**src/rtl/polyphase_decim_fir.sv**
```systemverilog
// Decimating FIR with one time-multiplexed MAC, circular sample history and
// a runtime-writable coefficient bank. One output per DECIM accepted samples.
// Optional feature macro: FIR_ROUND_SAT_EN (round half up + saturate, adds sat_flag).
module polyphase_decim_fir #(
    parameter int DATA_W = 16,
    parameter int COEF_W = 16,
    parameter int TAPS   = 32,
    parameter int DECIM  = 2,
    parameter int OUT_W  = 16,
    parameter int SHIFT  = 15
) (
    input  logic                     clk,
    input  logic                     reset,
    input  logic                     in_valid,
    output logic                     in_ready,
    input  logic [DATA_W-1:0]        in_data,
    output logic                     out_valid,
    input  logic                     out_ready,
    output logic [OUT_W-1:0]         out_data,
    input  logic                     coef_we,
    input  logic [$clog2(TAPS)-1:0]  coef_addr,
    input  logic [COEF_W-1:0]        coef_wdata,
    output logic                     coef_err
`ifdef FIR_ROUND_SAT_EN
    ,
    output logic                     sat_flag
`endif
);

    localparam int AW     = $clog2(TAPS);
    localparam int CW     = $clog2(TAPS + 1);
    localparam int PW     = (DECIM > 1) ? $clog2(DECIM) : 1;
    localparam int PROD_W = DATA_W + COEF_W;
    localparam int ACC_W  = PROD_W + AW;

    localparam logic [AW-1:0] LAST_IDX   = AW'(TAPS - 1);
    localparam logic [CW-1:0] MAC_LAST   = CW'(TAPS);
    localparam logic [PW-1:0] PHASE_LAST = PW'(DECIM - 1);
    localparam logic [AW:0]   TAPS_EXT   = (AW + 1)'(TAPS);

    typedef enum logic [1:0] {COLLECT, MAC, OUT} state_t;

    state_t                    state, state_nxt;
    logic signed [DATA_W-1:0]  hist [TAPS];
    logic signed [COEF_W-1:0]  coef [TAPS];
    logic [AW-1:0]             wr_ptr, rd_idx, tap_idx;
    logic [PW-1:0]             phase;
    logic [CW-1:0]             mac_cnt;
    logic signed [PROD_W-1:0]  prod_r;
    logic signed [ACC_W-1:0]   acc, acc_next;
    logic                      started, accept, last_tap, addr_ok;
    logic [OUT_W-1:0]          narrow;

    assign accept   = in_valid && in_ready;
    assign last_tap = (mac_cnt == MAC_LAST);
    assign addr_ok  = ({1'b0, coef_addr} < TAPS_EXT);
    assign acc_next = acc + $signed({{AW{prod_r[PROD_W-1]}}, prod_r});

    // Coefficient index for the multiply stage; parked at 0 on the drain cycle.
    always_comb begin
        tap_idx = last_tap ? '0 : mac_cnt[AW-1:0];
    end

`ifdef FIR_ROUND_SAT_EN
    localparam logic signed [ACC_W:0] RND =
        (SHIFT > 0) ? ((ACC_W + 1)'(1) << (SHIFT > 0 ? SHIFT - 1 : 0)) : '0;
    localparam logic signed [ACC_W:0] SAT_MAX = (ACC_W + 1)'((64'sd1 <<< (OUT_W - 1)) - 64'sd1);
    localparam logic signed [ACC_W:0] SAT_MIN = (ACC_W + 1)'(-(64'sd1 <<< (OUT_W - 1)));

    logic signed [ACC_W:0] rounded;
    logic                  sat_hit;

    // Round half up, shift, then clamp into the output range.
    always_comb begin
        rounded = ($signed({acc_next[ACC_W-1], acc_next}) + RND) >>> SHIFT;
        sat_hit = 1'b0;
        narrow  = OUT_W'(rounded);
        if (rounded > SAT_MAX) begin
            narrow  = OUT_W'(SAT_MAX);
            sat_hit = 1'b1;
        end else if (rounded < SAT_MIN) begin
            narrow  = OUT_W'(SAT_MIN);
            sat_hit = 1'b1;
        end
    end
`else
    // Arithmetic shift then keep the low OUT_W bits (floor, wrap on overflow).
    always_comb begin
        narrow = OUT_W'(acc_next >>> SHIFT);
    end
`endif

    // FSM state register.
    always_ff @(posedge clk or posedge reset) begin
        if (reset) state <= COLLECT;
        else       state <= state_nxt;
    end

    // Next-state and handshake outputs.
    always_comb begin
        state_nxt = state;
        in_ready  = 1'b0;
        out_valid = 1'b0;
        case (state)
            COLLECT: begin
                in_ready = started;
                if (in_valid && started && (phase == PHASE_LAST)) state_nxt = MAC;
            end
            MAC: begin
                if (last_tap) state_nxt = OUT;
            end
            OUT: begin
                out_valid = 1'b1;
                if (out_ready) state_nxt = COLLECT;
            end
            default: state_nxt = COLLECT;
        endcase
    end

    // Sample history, phase tracking and the pipelined MAC. The product is
    // registered, so MAC spans TAPS+1 cycles: multiply on counts 0..TAPS-1,
    // accumulate on counts 1..TAPS, capturing the narrowed result on the last.
    always_ff @(posedge clk or posedge reset) begin
        if (reset) begin
            started  <= 1'b0;
            wr_ptr   <= '0;
            rd_idx   <= '0;
            phase    <= '0;
            mac_cnt  <= '0;
            prod_r   <= '0;
            acc      <= '0;
            out_data <= '0;
`ifdef FIR_ROUND_SAT_EN
            sat_flag <= 1'b0;
`endif
            for (int unsigned i = 0; i < TAPS; i++) hist[i] <= '0;
        end else begin
            started <= 1'b1;
            if (accept) begin
                hist[wr_ptr] <= in_data;
                wr_ptr       <= (wr_ptr == LAST_IDX) ? '0 : wr_ptr + 1'b1;
                rd_idx       <= wr_ptr;
                phase        <= (phase == PHASE_LAST) ? '0 : phase + 1'b1;
                mac_cnt      <= '0;
            end
            if (state == MAC) begin
                mac_cnt <= mac_cnt + 1'b1;
                prod_r  <= hist[rd_idx] * coef[tap_idx];
                rd_idx  <= (rd_idx == '0) ? LAST_IDX : rd_idx - 1'b1;
                acc     <= (mac_cnt == '0) ? '0 : acc_next;
                if (last_tap) begin
                    out_data <= narrow;
`ifdef FIR_ROUND_SAT_EN
                    sat_flag <= sat_hit;
`endif
                end
            end
`ifdef FIR_ROUND_SAT_EN
            if (state == OUT && out_ready) sat_flag <= 1'b0;
`endif
        end
    end

    // Coefficient bank: writes only land in COLLECT with an in-range index.
    always_ff @(posedge clk or posedge reset) begin
        if (reset) begin
            coef_err <= 1'b0;
            for (int unsigned i = 0; i < TAPS; i++) coef[i] <= '0;
        end else begin
            coef_err <= 1'b0;
            if (coef_we) begin
                if (state == COLLECT && addr_ok) coef[coef_addr] <= coef_wdata;
                else                             coef_err <= 1'b1;
            end
        end
    end

endmodule

```
**config.mk**
```make
export PLATFORM = asap7
export DESIGN_NAME = polyphase_decim_fir
export DESIGN_NICKNAME = d
export VERILOG_FILES = /design/src/rtl/polyphase_decim_fir.sv
export SDC_FILE = /design/constraint.sdc
export NUM_CORES = 2
export LEC_CHECK = 0
export ABC_AREA = 1
export BUFFER_PORTS_ARGS = -buffer_cell BUFx2_ASAP7_75t_R
export CAP_MARGIN = 15
export CELL_PAD_IN_SITES_DETAIL_PLACEMENT = 2
export CELL_PAD_IN_SITES_GLOBAL_PLACEMENT = 2
export CORE_ASPECT_RATIO = 0.7
export CORE_MARGIN = 2
export CORE_UTILIZATION = 48
export CORNER = WC
export CTS_BUF_LIST = BUFx8_ASAP7_75t_R
export DETAILED_ROUTE_END_ITERATION = 12
export GPL_ROUTABILITY_DRIVEN = 0
export GPL_TIMING_DRIVEN = 0
export PLACE_DENSITY_LB_ADDON = 0.15
export RECOVER_POWER = 100
export SYNTH_ARGS = -nofsm -noshare
export SYNTH_HDL_FRONTEND = slang
export SYNTH_SLANG_ARGS = --single-unit
```
**constraint.sdc**
```tcl
# times in ps, capacitances in fF
create_clock -name clk -period 10700 [get_ports clk]
set_input_delay 535 -clock clk [delete_from_list [all_inputs] [get_ports clk]]
set_output_delay 535 -clock clk [all_outputs]
set_load 5 [all_outputs]
```
==> results by group <==
Run status
  • Run status: completed

CTS
  • Root buf cell: BUFx8
  • Worst-path clk slew: 23 ps
  • Inserted Clock Buffers: 147
  • Post-CTS resize count: 0
  • Htree depth: 4
  • Cts hold-fix bufs: 0
  • Max clock buf depth: 4
  • CTS tree: done
  • Clock Latency Late Sink: 179 ps
  • # clock sinks: 1,123
  • Post-CTS Repair Setup Buffers: 0

Routing
  • Routed len/inst: 3.80 um
  • DRC errors left: 0
  • DR iter-0 viols: 2,209
  • Drt total wl: 35,500 um
  • Antenna viol nets, final: 0
  • DR pass1 iterations: 5
  • DR vias: 80,162
  • Vias/cell: 8.58

Timing
  • Pins over their slew limit: 0
  • Final setup vio count: 0
  • Fin crit period: 2216 ps
  • Part of the cycle the worst path needs: 20.7%
  • Setup TNS Final: 0 ps
  • Clock skew: 20.7 ps
  • Slew at the pin closest to its max-slew limit: 289 ps
  • Final worst slack: 8484 ps
  • Unrepaired setup endpoints after global routing: no
  • Slew Limit Headroom: 9.67%
  • Hold Vio Cnt, Final: 0
  • Fmax: 451 MHz

Final layout
  • Net count, final: 9,110
  • Layout filler cell count: 14,372
  • Final Non-Filler Cells: 9,347
  • Share of layout cells above drive strength 1: 20.0%
  • Diodes inserted: 0
  • Synth-to-layout area growth: 10.1%
  • Area of the multi-input gates: 507 sq um
  • Register area: 426 sq um

Worst setup path
  • FF-to-FF path depth: 37
  • CP startpoint kind: input pin
  • CP Max Fanout: 37
  • CP Class: input pin to async pin
  • CP delay by family, top: buffers and inverters
  • Buffers and inverters on the worst path: 13
  • Arrival @ worst endpoint: 2415 ps
  • Crit-path cells: BUFx2 > INVx1 > BUFx2 > BUFx2 > BUFx2 > BUFx2 > BUFx2 > BUFx2 > BUFx2 > BUFx2 > BUFx2 > BUFx2 > BUFx2
  • CP Launch Point: reset
  • R2r setup slk: 8593 ps
  • Crit end category: async pin
  • WP data required: 10,899 ps
  • Slowest cell on the critical path: BUFx2
  • Worst R2R End: prod_r[23]$_DFFE_PP0P_
  • Most used cell, CP: BUFx2
  • Slowest stage delay, CP: 160 ps
  • RR Startpoint: rd_idx[0]$_DFFE_PP0P_

Yosys
  • Compound-Gate Fraction of Synth Area: 24.2%
  • Synth warnings: 1
  • Synth unique cells: 47
  • Largest family of logic cells by synthesized area: compound AO/OA/AOI/OAI gates
  • Synth area leaders: DFFASRHQNx1 (42%), AO21x1 (14%), NOR2x1 (9.0%)
  • Adder-cell area share of the yosys netlist: 4.83%
  • Ys async rst share: 100%
  • Post-synthesis average cell area: 0.136 sq um
  • Sequential fraction of the synthesis area: 42.0%
  • Ys flop type: DFFASRHQNx1
  • Area leader, netlist: DFFASRHQNx1
  • Synthesized cell area: 1010 sq um
  • Gate Count Post-Synth: 7,469
  • Yosys top cell area share: 42.0%
  • Simple-Gate Fraction of Synth Area: 18.5%
  • Post-synthesis xor/xnor area fraction: 2.52%
  • Yosys reg bits: 1,123

Floorplanning
  • Chip width: 58.9 um
  • CORE AREA: 2090 sq um
  • Io pins: 61
  • Die height: 42.4 um
  • Initial core utilization: 48.5%
  • Row count: 141
  • DIE AREA: 2500 sq um

Global route
  • Largest net degree at the start of global routing: 40
  • All-layer global routing usage: 16.5%
  • Grt ovf: 0
  • First-pass GRT wire length: 49,300 um
  • Number of global-route vias before repair: 71,307

Min path
  • Worst-case hold path end point: state[0]$_DFFE_PP0P_
  • Worst hold path class: flop to flop
  • Worst Hold Depth: 1
  • Hold Crit Start: phase$_DFFE_PP0P_

Placed design
  • Post-DP HPWL: 27,000 um
  • I/O Buffers: 58
  • Cell Count Post-Placement: 9,109
  • Setup WS pre-CTS: 8713 ps

Run
  • Max Cap Viol: 0
[routing by layer]
layer / wire length, um / up-vias / GRT usage (%) / part of all wire [%]
M4: 6680 / 610 / 8.47 / 19
M5: 648 / 38 / 1.99 / 1.8
M1: - / 25247 / - / -
M7: 2 / - / 0 / 0.0056
M3: 15700 / 7435 / 30.5 / 44
M6: 41 / 2 / 0.0530 / 0.12
M2: 12400 / 46830 / 40.7 / 35
[stage by stage]
stage,instance area [sq um],utilization [%],hold WS [ps]
3_5_place_dp,1090,52.2,83.6
5_1_grt,1120,53.5,85.0
3_3_place_gp,1080,51.7,82.4
6_report,1120,53.5,83.8
2_1_floorplan,1060,-,80.3
4_1_cts,1120,53.9,81.2
[area by class of cell]
cell class | instances | area share [%]
clock inverters | 54 | 0.235
multi-input cells | 5043 | 45.4
well taps | 425 | 1.11
tie cells | 1124 | 4.41
inverters | 712 | 2.82
plain buffers | 590 | 4.33
repair buffers | 92 | 0.601
clock buffers | 184 | 2.89
flip-flops and latches | 1123 | 38.2
[worst max-delay path by stage]
stage	to	slack, ps	depth (start not counted)
CTS	prod_r[27]$_DFFE_PP0P_	8701	37
global route	coef[438]$_DFFE_PP0P_	8379	13
global placement	coef[439]$_DFFE_PP0P_	2586	2
detailed placement	prod_r[29]$_DFFE_PP0P_	8713	37
floorplan	acc[0]$_DFFE_PP0P_	4612	1
finish	coef[422]$_DFFE_PP0P_	8484	13
[kinds of logic after synthesis]
kind of cell / after synthesis
other: 1
xor gates and xnor gates: 159
AOI/OAI and AO/OA: 2538
buffers and inverters: 1302
adders and majority gates: 242
DFF: 1123
and+or+nand+nor: 2104
[cells in the mapped netlist, types with 2 or more instances]
library cell / n
AOI211x1: 11
INVx1: 698
FAx1: 235
OR3x1: 26
OR4x1: 33
XNOR2x2: 29
XOR2x2: 127
OA211x2: 5
NAND2x1: 640
NOR2x1: 1043
AND2x2: 185
AOI21x1: 214
BUFx2: 470
AOI22x1: 8
BUFx4f: 14
NAND2x2: 7
OA21x2: 501
NAND3x1: 8
AO32x1: 17
OA22x2: 8
MAJx2: 7
BUFx6f: 19
AO21x1: 1577
INVx2: 12
BUFx3: 71
DFFASRHQNx1: 1123
OAI21x1: 149
XNOR2x1: 2
AND5x1: 6
AND4x1: 2
AND3x1: 113
OR2x2: 13
AO221x1: 8
AO22x1: 17
BUFx12f: 13
OAI22x1: 22
NOR3x1: 13
NOR2x2: 13
BUFx4: 2
[state kept, by name, summed over array words and instances (netlist names)]
register  flops
coef        512
hist        512
acc          31
prod_r       31
out_data     16
mac_cnt       6
rd_idx        5
wr_ptr        5
state         2
coef_err      1
phase         1
started       1
[cells in the final DEF, fill, tap and decap left out, types with 15 or more instances in the layout]
cell type and n:
AO22x1 17, AO21x1 1577, BUFx3 66, OA21x2 501, AO32x1 17, BUFx2 571, OR4x1 33, OR3x1 26
AOI21x1 214, DFFASRHQNx1 1123, XOR2x2 127, OAI22x1 22, BUFx8 184, AND3x1 113, INVx2 15, OAI21x1 149
TIEHIx1 1124, NOR2x1 1044, NAND2x1 640, INVx1 743, XNOR2x2 29, FAx1 235, BUFx6f 17, AND2x2 185
[worst register-to-register path: cells and delay by family (launching register included)]
kind,cells,stage delay [ps]
buffers and inverters,13,757
adders and majority gates,6,509
DFF,1,95
xor gates and xnor gates,1,49
AOI/OAI and AO/OA,13,473
and+or+nand+nor,4,179
Power is left out: the tool's default activity adds up to more than one toggle a clock period on the data nets, which glitch-free logic cannot reach.
